==> src/rtl/free_list_pkg.sv <==
// Rename-wide types shared by the free list, ROB, rename and regfile.
// Physical register width and free-list capacity live here.
package rv32i_types;

  localparam int PHYS_REG_BITS   = 6;
  localparam int ARCH_REGS       = 32;
  localparam int FREE_LIST_DEPTH = 32;
  localparam int FL_CNT_BITS     = $clog2(FREE_LIST_DEPTH) + 1;

  typedef logic [PHYS_REG_BITS-1:0] preg_t;
  typedef logic [FL_CNT_BITS-1:0]   fl_cnt_t;

endpackage

==> src/rtl/free_list.sv <==
// Circular free list of physical registers with a speculative head.
// Flush rolls the speculative head back to the retire head.
module free_list #(
  parameter int PHYS_REG_BITS = rv32i_types::PHYS_REG_BITS,
  parameter int DEPTH         = rv32i_types::FREE_LIST_DEPTH
) (
  input  logic                     clk,
  input  logic                     rst,
  input  logic                     alloc_req,
  output logic                     alloc_valid,
  output logic [PHYS_REG_BITS-1:0] alloc_preg,
  input  logic                     commit_req,
  input  logic [PHYS_REG_BITS-1:0] commit_old_preg,
  input  logic                     flush,
  output logic [$clog2(DEPTH):0]   count,
  output logic                     empty
);

  localparam int IW   = $clog2(DEPTH);
  localparam int PW   = IW + 1;
  localparam int BASE = rv32i_types::ARCH_REGS;

  typedef logic [PW-1:0] ptr_t;

  logic [PHYS_REG_BITS-1:0] r_mem [DEPTH];

  ptr_t r_spec_head;
  ptr_t r_retire_head;
  ptr_t r_tail;

  ptr_t          w_spec_nxt;
  ptr_t          w_retire_nxt;
  ptr_t          w_tail_nxt;
  ptr_t          w_count;
  logic [IW-1:0] w_sidx;
  logic [IW-1:0] w_tidx;
  logic          w_same_wrap;
  logic          w_empty;
  logic          w_full;
  logic          w_grant;
  logic          w_enq;

  // Index wraps at DEPTH-1 and flips the wrap bit; works for any DEPTH.
  function automatic ptr_t ptr_inc(input ptr_t p);
    ptr_t n;
    if (p[IW-1:0] == IW'(DEPTH - 1))
      n = {~p[PW-1], {IW{1'b0}}};
    else
      n = p + PW'(1);
    return n;
  endfunction

  assign w_sidx      = r_spec_head[IW-1:0];
  assign w_tidx      = r_tail[IW-1:0];
  assign w_same_wrap = r_spec_head[IW] == r_tail[IW];

  assign w_empty = r_tail == r_spec_head;
  assign w_full  = !w_same_wrap && (w_tidx == w_sidx);

  assign w_count = w_same_wrap
    ? PW'(w_tidx) - PW'(w_sidx)
    : PW'(DEPTH) + PW'(w_tidx) - PW'(w_sidx);

  assign w_grant = alloc_req && !w_empty && !flush;
  assign w_enq   = commit_req
    && (commit_old_preg != '0)
    && !w_full;

  assign w_retire_nxt = commit_req
    ? ptr_inc(r_retire_head)
    : r_retire_head;

  assign w_tail_nxt = w_enq ? ptr_inc(r_tail) : r_tail;

  always_comb begin
    w_spec_nxt = r_spec_head;
    unique case (1'b1)
      flush:   w_spec_nxt = w_retire_nxt;
      w_grant: w_spec_nxt = ptr_inc(r_spec_head);
      default: ;
    endcase
  end

  always_ff @(posedge clk) begin
    if (rst) begin
      r_spec_head   <= '0;
      r_retire_head <= '0;
      r_tail        <= {1'b1, {IW{1'b0}}};
    end else begin
      r_spec_head   <= w_spec_nxt;
      r_retire_head <= w_retire_nxt;
      r_tail        <= w_tail_nxt;
    end
  end

  for (genvar g = 0; g < DEPTH; g++) begin : g_ent
    always_ff @(posedge clk) begin
      if (rst)
        r_mem[g] <= PHYS_REG_BITS'(BASE + g);
      else if (w_enq && (w_tidx == IW'(g)))
        r_mem[g] <= commit_old_preg;
    end
  end

  // Reset values are shown while rst is held, before any edge lands.
  assign alloc_valid = rst ? 1'b1 : !w_empty;
  assign empty       = rst ? 1'b0 : w_empty;
  assign count       = rst ? PW'(DEPTH) : w_count;
  assign alloc_preg  = rst
    ? PHYS_REG_BITS'(BASE)
    : r_mem[w_sidx];

`ifndef SYNTHESIS
  always @(posedge clk) begin
    if (!rst) begin
      assert (!(commit_req && commit_old_preg != '0 && w_full))
        else $error("free_list: enqueue while full dropped");
      assert (!(commit_req && !w_grant
                && r_retire_head == r_spec_head))
        else $error("free_list: retire_head passed spec_head");
    end
  end
`endif

endmodule

==> config.mk <==
export PLATFORM = asap7
export DESIGN_NAME = free_list
export DESIGN_NICKNAME = d
export VERILOG_FILES = /design/src/rtl/free_list_pkg.sv /design/src/rtl/free_list.sv
export SDC_FILE = /design/constraint.sdc
export NUM_CORES = 1
export LEC_CHECK = 0
export BUFFER_PORTS_ARGS = -buffer_cell BUFx2_ASAP7_75t_R
export CAP_MARGIN = 30
export CORE_MARGIN = 1
export CORE_UTILIZATION = 25
export CORNER = TC
export DETAILED_ROUTE_END_ITERATION = 10
export HOLD_SLACK_MARGIN = 15.0
export PLACE_DENSITY_LB_ADDON = 0.25
export SLEW_MARGIN = 10
export SYNTH_ARGS = -nofsm -noshare
export SYNTH_HDL_FRONTEND = slang
export SYNTH_SLANG_ARGS = --single-unit
==> constraint.sdc <==
# times in ps, capacitances in fF
create_clock -name clk -period 390 [get_ports clk]
set_input_delay 78 -clock clk [delete_from_list [all_inputs] [get_ports clk]]
set_output_delay 78 -clock clk [all_outputs]
set_load 5 [all_outputs]
==> results by group, run 1 <==
Status
  • Outcome: finished, violations left
  • Failing checks: setup timing

STA
  • Relative slew slack: 0.478
  • Final setup margin: -77.6 ps
  • Tcrit/Tclk final: 1.20
  • Max Fclk: 2140 MHz
  • Hold slack: 39.2 ps
  • Clock Skews: 6.45 ps
  • Final Hold Vio Count: 0
  • Final setup violating endpoints: 12
  • RSZ-0062 raised after global routing: yes
  • Final Max Slew Viols: 0
  • Fin Setup TNS: -538 ps
  • Min Tclk post-route: 468 ps
  • Least-Margin Pin Slew: 167 ps

Synthesis
  • Post-synth top area share: 0.406
  • Net Count, Synth: 1,159
  • Post-Syn Instances: 1,146
  • Unique masters post-synth: 41
  • Post-synthesis sequential element count: 215
  • Sequential fraction of the synthesis area: 0.406
  • Synth async-reset ratio: 0
  • Syn Area/Cell: 0.135 um2
  • Synth top area cells: DFFHQNx1 41%, AOI22x1 8.3%, OA211x2 6.5%, NAND2x1 5.3%, INVx1 4.0%
  • Top_reg_cell synth: DFFHQNx1
  • Synth Warn #: 1
  • Netlist Area Pre-Place: 154 um2
  • Largest area contributor in the netlist: DFFHQNx1

Cells and area
  • Share of layout cells above drive strength 1: 0.333
  • Fin util: 0.287
  • FILL cells: 2,679
  • Antenna cells: 0
  • Nets: 1,222
  • Area grow syn2layout: 13.2%

Job
  • Max-cap violations: 0

Routing
  • Routed length on M3: 2050 um
  • Routed wire per std cell: 3.08 um
  • Drt pass-1 iters: 4
  • DR vias: 11,300
  • DRT iter0 DRCs: 316
  • ANT nets after route: 0
  • DRC: 0
  • Post-Route WL: 4310 um
  • Wire length on M4: 269 um
  • M2 Routed Length: 1930 um
  • DR vias/cell: 8.09

Global routing
  • Largest net degree at the start of global routing: 32
  • GR Util All Layers: 0.0691
  • Grt ovf: 0
  • Vias in the first global route: 9,899
  • First-pass GRT wire length: 6180 um

Clock network
  • CTS H-Tree Depth: 1
  • Max clock buf depth: 3
  • Worst-Skew Late Latency: 82 ps
  • CTS tree: done
  • Clock sinks: 215
  • Root buf cell: BUFx8
  • Num CTS Buffers: 15
  • Hold buffer count at cts: 0
  • Clock-pin slew on the worst setup and hold paths: 16 ps

Critical path
  • Largest stage delay on the critical path: 69 ps
  • Worst Path Max Fanout: 16
  • CP required: 312 ps
  • Worst Setup Start Kind: register
  • R2R cell count: 8
  • CP most frequent cell: BUFx12f
  • Crit Path Category: register to output port
  • Reg2reg start: r_spec_head[0]
  • Critical-path cell list: BUFx12f -> BUFx12f -> BUFx12f -> NAND2x1 -> OA211x2 -> OR3x1 -> AND3x1 -> OA211x2 -> BUFx6f
  • Critical path endpoint category: output port
  • Register-to-register setup slack: 16 ps
  • Reg-to-Reg End: r_mem[24][3]
  • Slowest CP cell: DFFHQNx3
  • Crit path to: alloc_preg[2]
  • Arr. time, crit path: 390 ps

Placed design
  • IO Port Bufs: 24
  • Placement Setup Slack: -4.07 ps
  • HPWL after DPL: 2970 um
  • Gpl congestion: 0.567

Worst hold path
  • Worst min-delay path category: input pin to register
  • Hold Path Depth: 3

Floorplanning
  • Die H: 26.9 um
  • Die area: 721 um2
  • Row cnt: 91
  • Initial core utilization: 0.254
  • Core area: 609 um2
  • Io pins: 25
  • Die X-Extent: 26.9 um

Pwr
  • Design Power: 0.00155 W
  • Maximum VDD drop: 3000 uV
  • Cell area power density: 8870 nW/um2
  • Leakage: 173 nW
==> worst max-delay path: cells and delay by family (launching register included) <==
| family | cells | cell delay, ps |
|---|---|---|
| buffers and inverters | 4 | 91 |
| AO/OA/AOI/OAI | 2 | 71 |
| flip-flops | 1 | 69 |
| AND/OR/NAND/NOR | 3 | 68 |
==> Yosys cell counts, types with 6 or more instances <==
cell / count
DFFHQNx1: 215
INVx1: 141
NAND2x1: 93
AOI22x1: 88
OA211x2: 86
BUFx2: 78
AND2x2: 59
AO21x1: 54
AO32x1: 51
AOI21x1: 38
OR3x1: 27
AND3x1: 23
NOR2x1: 23
OR4x1: 19
OA21x2: 18
AO32x2: 17
OA22x2: 15
OAI22x1: 14
XNOR2x2: 14
OR2x2: 8
AO221x1: 7
AND2x4: 6
OAI21x1: 6
==> cell usage in the layout, fill, tap and decap left out, types with 6 or more instances in the layout <==
cell type and n:
AOI22x1 88, NOR2x1 22, DFFHQNx1 210, AO32x2 17
BUFx16f 13, BUFx3 83, BUFx12f 9, AND2x4 9
OAI22x1 14, OR3x1 27, OR2x2 8, AO21x1 54
OA22x2 15, NAND2x1 93, AO221x1 7, AO32x1 51
BUFx6f 28, AOI21x1 38, OA211x2 86, AND2x2 56
BUFx2 15, AND3x1 23, OR4x1 19, XNOR2x2 14
OAI21x1 6, INVx1 137, OA21x2 18
==> flip-flops by register name, summed over array words and instances (netlist names), named ones only <==
name,count
r_spec_head,6
r_tail,6
r_retire_head,6
r_mem,192
==> timing repair <==
| action | in CTS | in global routing |
|---|---|---|
| gates cloned | 6 | 1 |
| pin swaps | 17 | 11 |
| setup endpoints to repair | 12 | 12 |
| setup buffers | 22 | 11 |
| gates resized for setup | 57 | 12 |
| endpoints found under the hold margin | 0 | 0 |
==> metrics by stage <==
step	cell area [um2]	std cells
after global placement	161	1335
after floorplan	154	1146
after detailed placement	161	1335
final	175	1399
after global routing	175	1399
after CTS	173	1388
==> worst min path at each step <==
stage	end	start
6_report	r_retire_head[2]	rst
5_1_grt	r_retire_head[2]	rst
4_1_cts	r_retire_head[2]	rst
3_5_place_dp	r_mem[14][2]	r_mem[14][2]
3_3_place_gp	r_mem[20][2]	r_mem[20][2]
2_1_floorplan	r_mem[8][5]	r_mem[8][5]
==> metal layers <==
metal  vias to the layer above  GRT usage  part of all wire
M1                        4217          -                 -
M2                        6557      0.178              0.45
M3                         508      0.137              0.47
M4                          40     0.0108             0.062
M5                           0    0.00786             0.015
M6                           0          0                 0
M7                           -          0                 0
==> cell families after synthesis <==
logic type / share of synthesized area
AO/OA/AOI/OAI: 0.319
AND/OR/NAND/NOR: 0.160
buffers and inverters: 0.0888
flip-flops: 0.406
XOR/XNOR: 0.0220
adder cells (fa/ha/maj): 0.00434
==> layout make-up <==
class	instances	area [um2]	area share
clock buffer	23	6.27	0.0359
multi-input combinational	698	78.3	0.448
tap	182	5.31	0.0303
inverter	141	6.24	0.0357
clock inverter	2	0.452	0.00258
sequential	215	62.8	0.359
timing repair buffer	138	15.5	0.0889
==> where the power goes <==
group          leakage, nW  total (W)  switching (W)  internal (W)
Sequential            46.6   0.000673     0.00000710      0.000666
Combinational          116   0.000282       0.000157      0.000125
Clock                 10.1   0.000597       0.000252      0.000344
Power figures use the tool's default switching activity.
==> run 2: changes to the inputs <==
--- a/config.mk
+++ b/config.mk
@@ -13,6 +13,7 @@
 export DETAILED_ROUTE_END_ITERATION = 10
 export HOLD_SLACK_MARGIN = 15.0
 export PLACE_DENSITY_LB_ADDON = 0.25
+export REMOVE_ABC_BUFFERS = 1
 export SLEW_MARGIN = 10
 export SYNTH_ARGS = -nofsm -noshare
 export SYNTH_HDL_FRONTEND = slang
==> run 2 against run 1 <==
Critical path depth is the same. Combinational power hardly changed. Die area did not move. Utilization shrank 0.24 points. Register-to-register slack better by 13 ps. Clock skew fell by 0.45 ps. Clock power decreased by 6.0%. Global-route usage increased by 0.18 points. Sequential share of layout area rose by 0.30 points. Largest power group unchanged. Power decreased by 2.3%. The flow still finishes with violations (setup timing).
==> results by group, run 2 (synthesis results as in run 1) <==
Status
  • Outcome: finished, violations left
  • Failing checks: setup timing

Critical path
  • Slowest CP cell: DFFHQNx3
  • CP required: 312 ps (about the same)
  • Worst Setup Start Kind: register
  • Critical-path cell list: BUFx12f -> BUFx12f -> BUFx12f -> NAND2x2 -> OA211x2 -> AO21x1 -> AO221x1 -> OA211x2 -> BUFx6f
  • Worst Path Max Fanout: 7 (-9)
  • CP most frequent cell: BUFx12f
  • Critical path endpoint category: output port
  • Crit Path Category: register to output port
  • Largest stage delay on the critical path: 71 ps (+2 ps)
  • Arr. time, crit path: 385 ps (-5 ps)
  • Reg2reg start: r_tail[4]

STA
  • Final setup violating endpoints: 11 (-1)
  • Final setup margin: -72.6 ps (+4.99 ps)
  • Least-Margin Pin Slew: 140 ps (-26.9 ps)
  • RSZ-0062 raised after global routing: yes
  • Tcrit/Tclk final: 1.19 (-0.0128)
  • Clock Skews: 6.00 ps (-0.454 ps)
  • Final Max Slew Viols: 0 (unchanged)
  • Relative slew slack: 0.562 (+0.0840)
  • Max Fclk: 2160 MHz (+1.1%)
  • Final Hold Vio Count: 0 (unchanged)
  • Min Tclk post-route: 463 ps (-4.99 ps)

Global routing
  • GR Util All Layers: 0.0708 (+0.00175)
  • Vias in the first global route: 9,771 (-1.3%)
  • Largest net degree at the start of global routing: 39 (+22%)
  • Grt ovf: 0 (unchanged)
  • First-pass GRT wire length: 6300 um (+2.0%)

Pwr
  • Seq pwr share: 0.443 (+0.009)
  • Switching Fraction: 0.272 (+0.00357)
  • Clock share of power: 0.370 (-0.015)
  • Logic gate share of total power: 0.187 (+0.005)
  • Internal power: 0.00110 W (-2.8%)
  • Maximum VDD drop: 3340 uV (+11%)
  • Leakage: 170 nW (-1.8%)
  • Psw: 0.000412 W (-1.0%)
  • Cell area power density: 8740 nW/um2 (-1.5%)

Floorplanning
  • Initial core utilization: 0.254 (unchanged)
  • Die X-Extent: 26.9 um (unchanged)
  • Die H: 26.9 um (unchanged)
  • Die area: 721 um2 (unchanged)
  • Row cnt: 91 (unchanged)
  • Core area: 609 um2 (unchanged)
  • Io pins: 25 (unchanged)

Routing
  • DRT iter0 DRCs: 217 (-31%)
  • Post-Route WL: 4410 um (+2.2%)
  • ANT nets after route: 0 (unchanged)
  • DR vias/cell: 8.27 (+2.2%)
  • DR vias: 11,500 (+1.5%)
  • Drt pass-1 iters: 3 (-1)
  • DRC: 0 (unchanged)
  • Routed wire per std cell: 3.17 um (+2.9%)

Clock network
  • Num CTS Buffers: 14 (-1)
  • Max clock buf depth: 3 (unchanged)
  • CTS tree: done
  • Clock-pin slew on the worst setup and hold paths: 18 ps (+2 ps)
  • Root buf cell: BUFx8
  • CTS H-Tree Depth: 1 (unchanged)
  • Worst-Skew Late Latency: 83 ps (about the same)
  • Clock sinks: 215 (unchanged)

Cells and area
  • Fin util: 0.285 (-0.00239)
  • Antenna cells: 0 (unchanged)
  • Footprint of the multi-input gates: 78.4 um2 (+0.15%)
  • Area grow syn2layout: 12.3%
  • FILL cells: 2,653 (-0.97%)
  • Nets: 1,212 (-0.82%)
  • Commonest non-fill, non-tap cell in the layout: DFFHQNx1
  • Reg with most FFs: r_mem
  • FF+latch area: 62.8 um2 (unchanged)
  • Most frequent cells in the layout: 210 x DFFHQNx1, 137 x INVx1, 92 x NAND2x1
  • Share of layout cells above drive strength 1: 0.328 (-0.00470)
  • Max FFs per register: 192 (unchanged)
  • Post-Layout Cell Count: 1,389 (-0.71%)

Job
  • Max-cap violations: 0 (unchanged)

Placed design
  • HPWL after DPL: 3040 um (+2.2%)
  • Gpl congestion: 0.573 (+1.1%)
  • Placed instance count: 1,336 (+0.075%)
  • Placement Setup Slack: 1.40 ps (+5.47 ps)
  • IO Port Bufs: 24 (unchanged)

Worst hold path
  • Worst min-delay path category: input pin to register
  • HP Start: commit_old_preg[5]
run 2: cell types whose count changed in the layout (fill, tap and decap cells not counted), sizes merged:
cell and delta:
BUF -10
run 2: power by group through the flow:
| stage | clock, W | combinational, W | sequential [W] |
|---|---|---|---|
| finish | 0.000561 | 0.000283 | 0.000672 |
| global route | 0.000584 | 0.000294 | 0.000671 |
| CTS | 0.000566 | 0.000280 | 0.000673 |
| detailed placement | 0 | 0.000248 | 0.000695 |
| global placement | 0 | 0.000249 | 0.000695 |
| floorplan | 0 | 0.000159 | 0.000711 |
run 2: metal layers:
metal | vias to the layer above | track usage | wire (um)
M1 | 4196 | - | -
M2 | 6686 | 0.185 | 1980
M3 | 570 | 0.136 | 2030
M4 | 41 | 0.0138 | 320
M5 | 0 | 0.00852 | 71
M6 | 0 | 0 | 0
M7 | - | 0 | 0
run 2: repair_timing:
item                                   in CTS  in global routing
hold buffers                                0                  0
gates resized for setup                    69                  7
pin swaps                                  24                 11
endpoints found under the hold margin       0                  0
setup endpoints to repair                  12                 12
cloned                                      7                  0
setup buffers                              18                  5
run 2: stage by stage:
| stage | hold WS, ps | instance area [um2] | TNS [ps] | power, W |
|---|---|---|---|---|
| after floorplan | 50.0 | 147 | -4166 | 0.000870 |
| after global placement | 52.0 | 162 | 0 | 0.000944 |
| after detailed placement | 52.2 | 162 | 0 | 0.000943 |
| after CTS | 45.6 | 173 | -519 | 0.00152 |
| after global routing | 46.1 | 173 | -614 | 0.00155 |
| final | 48.3 | 173 | -498 | 0.00152 |
run 2: critical path, delay by kind of cell (launching register included):
family	cells	cell delay (ps)
flip-flops	1	71
AO/OA/AOI/OAI	4	134
buffers and inverters	4	85
AND/OR/NAND/NOR	1	7
run 2: final cells by class:
cell class,instances,share of cell area
well taps,182,0.0306
multi-input cells,698,0.452
clock buffers,22,0.0335
inverters,141,0.0362
clock inverters,2,0.00227
repair buffers,129,0.0833
flip-flops and latches,215,0.362
run 2: path summary, 6_finish.rpt:
kind                            slack, ps  depth (start not counted)             to
worst max-delay path                  -73                          9  alloc_preg[2]
worst min-delay path                   48                          3   r_mem[24][5]
worst max register to register         28                          7   r_mem[16][1]
worst min register to register         52                          1   r_mem[14][3]
==> run 3: changes to the inputs <==
--- a/config.mk
+++ b/config.mk
@@ -5,6 +5,7 @@
 export SDC_FILE = /design/constraint.sdc
 export NUM_CORES = 1
 export LEC_CHECK = 0
+export ABC_AREA = 1
 export BUFFER_PORTS_ARGS = -buffer_cell BUFx2_ASAP7_75t_R
 export CAP_MARGIN = 30
 export CORE_MARGIN = 1
==> run 3 against run 2 <==
The run still ends with setup timing unresolved. Synthesized area is 29% higher. Critical path depth increased by 2. Global-route usage is 0.12 points lower. Largest cell class unchanged. Cell count grew 43%. Synthesized cell count is 48% higher. Power grew 15%. Via count grew 20%. First-iteration DRC count down 19%. Combinational power grew 70%. Critical path type unchanged.
==> results by group, run 3 <==
STA
  • Final Hold Vio Count: 0 (unchanged)
  • Min Tclk post-route: 456 ps (-6.53 ps)
  • Clock Skews: 7.10 ps (+1.10 ps)
  • Final setup violating endpoints: 10 (-1)
  • Final setup margin: -66.1 ps (+6.53 ps)
  • Final Max Slew Viols: 0 (unchanged)
  • Max Fclk: 2190 MHz (+1.4%)
  • Least-Margin Pin Slew: 191 ps (+50.7 ps)
  • Tcrit/Tclk final: 1.17 (-0.0167)
  • RSZ-0062 raised after global routing: yes
  • Relative slew slack: 0.404 (-0.158)

Critical path
  • Worst Setup Start Kind: register
  • Worst Path Max Fanout: 7 (unchanged)
  • Critical-path cell list: BUFx6f -> INVx8 -> BUFx12f -> BUFx3 -> AO21x1 -> AOI21x1 -> OAI21x1 -> AOI21x1 -> OAI21x1 -> AOI21x1 -> BUFx3
  • CP most frequent cell: AOI21x1
  • Critical path endpoint category: output port
  • Largest stage delay on the critical path: 72 ps (about the same)
  • CP required: 312 ps (about the same)
  • R2R cell count: 11 (+4)
  • Crit Path Category: register to output port
  • Slowest CP cell: DFFHQNx3
  • Arr. time, crit path: 378 ps (-7 ps)

Synthesis
  • Synth async-reset ratio: 0 (unchanged)
  • Top_reg_cell synth: DFFHQNx1
  • Unique masters post-synth: 27 (-34%)
  • Synth Warn #: 1 (unchanged)
  • Largest area contributor in the netlist: DFFHQNx1
  • Post-synthesis sequential element count: 215 (unchanged)
  • Syn Area/Cell: 0.117 um2 (-13%)
  • Top post-synthesis cells by count: 362 x NAND2x1, 256 x INVx1, 237 x AOI21x1
  • Netlist Area Pre-Place: 199 um2 (+29%)
  • Top-count cell post-synth: NAND2x1
  • Post-synth top area share: 0.315 (-0.0912)
  • Post-Syn Instances: 1,700 (+48%)
  • Sequential fraction of the synthesis area: 0.315 (-0.0912)
  • Synth top area cells: DFFHQNx1 31%, NAND2x1 16%, AOI21x1 14%, NAND3x1 7.7%, INVx1 5.6%

Placed design
  • IO Port Bufs: 24 (unchanged)
  • Placement Setup Slack: 15.5 ps (+14.1 ps)
  • Gpl congestion: 0.573 (-0.10%)
  • HPWL after DPL: 3580 um (+18%)

Pwr
  • Cell area power density: 7980 nW/um2 (-8.6%)
  • Leakage: 186 nW (+9.4%)
  • Maximum VDD drop: 2690 uV (-19%)

Clock network
  • Max clock buf depth: 3 (unchanged)
  • Worst-Skew Late Latency: 86 ps (+3 ps)
  • Hold buffer count at cts: 0 (unchanged)
  • CTS H-Tree Depth: 1 (unchanged)
  • CTS tree: done
  • Root buf cell: BUFx8
  • Num CTS Buffers: 16 (+2)
  • Clock-pin slew on the worst setup and hold paths: 17 ps (about the same)
  • Clock sinks: 215 (unchanged)

Job
  • Max-cap violations: 0 (unchanged)

Cells and area
  • Antenna cells: 0 (unchanged)
  • Footprint of the multi-input gates: 116 um2 (+49%)
  • Commonest non-fill, non-tap cell in the layout: NAND2x1
  • Most frequent cells in the layout: 362 x NAND2x1, 248 x INVx1, 237 x AOI21x1
  • FF+latch area: 62.8 um2 (about the same)
  • Max FFs per register: 192 (unchanged)
  • Area grow syn2layout: 9.61%
  • FILL cells: 3,611 (+36%)
  • Share of layout cells above drive strength 1: 0.142 (-0.186)
  • Nets: 1,733 (+43%)
  • Reg with most FFs: r_mem
  • Fin util: 0.276 (-0.00886)

Worst hold path
  • Worst min-delay path category: input pin to register
  • Hold Path Depth: 2 (-1)

Status
  • Failing checks: setup timing
  • Outcome: finished, violations left

Global routing
  • First-pass GRT wire length: 7770 um (+23%)
  • Grt ovf: 0 (unchanged)
  • Largest net degree at the start of global routing: 46 (+18%)
  • GR Util All Layers: 0.0696 (-0.00121)
  • Vias in the first global route: 12,300 (+26%)

Routing
  • Post-Route WL: 5400 um (+22%)
  • DRT iter0 DRCs: 175 (-19%)
  • ANT nets after route: 0 (unchanged)
  • DR vias: 13,800 (+20%)
  • DR vias/cell: 6.95 (-16%)
  • Wire length on M4: 355 um (+11%)
  • Drt pass-1 iters: 3 (unchanged)
  • Routed wire per std cell: 2.71 um (-14%)
  • Routed length on M3: 2580 um (+27%)
  • DRC: 0 (unchanged)
  • M2 Routed Length: 2410 um (+21%)

Floorplanning
  • Row cnt: 104 (+14%)
  • Die area: 914 um2 (+27%)
  • Die H: 30.2 um (+13%)
  • Initial core utilization: 0.252 (-0.00192)
  • Core area: 792 um2 (+30%)
  • Die X-Extent: 30.2 um (+13%)
  • Io pins: 25 (unchanged)
-- run 3: changes by cell type after synthesis, moves of 27 or more --
cell / delta
OA211x2: -86
NAND2x1: +269
AOI21x1: +199
NOR2x1: +99
NAND3x1: +95
BUFx2: +27
AO32x1: -51
OAI21x1: +68
AO21x1: +37
AOI22x1: -87
INVx1: +115
-- run 3: path summary, 6_finish.rpt --
path,from,slack (ps),to
worst max-delay path,register,-66,alloc_preg[4]
worst min-delay path,rst,24,r_retire_head[5]
worst max register to register,r_tail[1],20,r_mem[5][4]
worst min register to register,r_mem[15][5],55,r_mem[15][5]
-- run 3: layout make-up --
type                    count  area share
multi-input cells        1109       0.533
flip-flops and latches    215       0.287
repair buffers            121      0.0649
inverters                 256      0.0522
well taps                 261      0.0349
clock buffers              24      0.0263
clock inverters             1    0.000534
repair inverters            1    0.000401
-- run 3: report_power, final --
group          internal (W)  switching (W)  leakage, nW  total (W)
Combinational      0.000170       0.000312          129   0.000481
Clock              0.000304       0.000255         8.88   0.000559
Sequential         0.000685      0.0000187         47.9   0.000703
-- run 3: timing repair --
item | 4_1_cts | 5_1_grt
pin swaps | 10 | 15
gates cloned | 9 | 2
setup endpoints to repair | 13 | 12
setup buffers | 11 | 7
gates resized for setup | 54 | 10
-- run 3: cells by family after synthesis --
group	synth area share
AOI/OAI and AO/OA	0.245
and+or+nand+nor	0.320
buffers and inverters	0.102
xor gates and xnor gates	0.0161
adders and majority gates	0.00205
DFF	0.315
-- run 3: per-stage QoR --
| step | hold WS (ps) | setup TNS [ps] | instances | cell area [um2] | power, W |
|---|---|---|---|---|---|
| after CTS | 19.7 | -430 | 1980 | 217 | 0.00174 |
| after detailed placement | 55.2 | 0 | 1935 | 207 | 0.00116 |
| after floorplan | 53.4 | -44799 | 1580 | 190 | 0.00104 |
| final | 24.0 | -451 | 1988 | 218 | 0.00174 |
| after global routing | 21.3 | -584 | 1988 | 218 | 0.00179 |
| after global placement | 54.9 | 0 | 1935 | 207 | 0.00116 |
-- run 3: per-layer routing --
metal	global-route usage	up-vias	part of all wire
M4	0.0144	44	0.066
M7	0	-	0
M5	0.00616	0	0.010
M2	0.179	7870	0.45
M6	0	0	0
M1	-	5344	-
M3	0.138	560	0.48
-- run 3: critical path: cells and delay by family (launching register included) --
family / cells / cell delay (ps)
compound gates: 6 / 98
buf+inv: 5 / 115
flops: 1 / 72
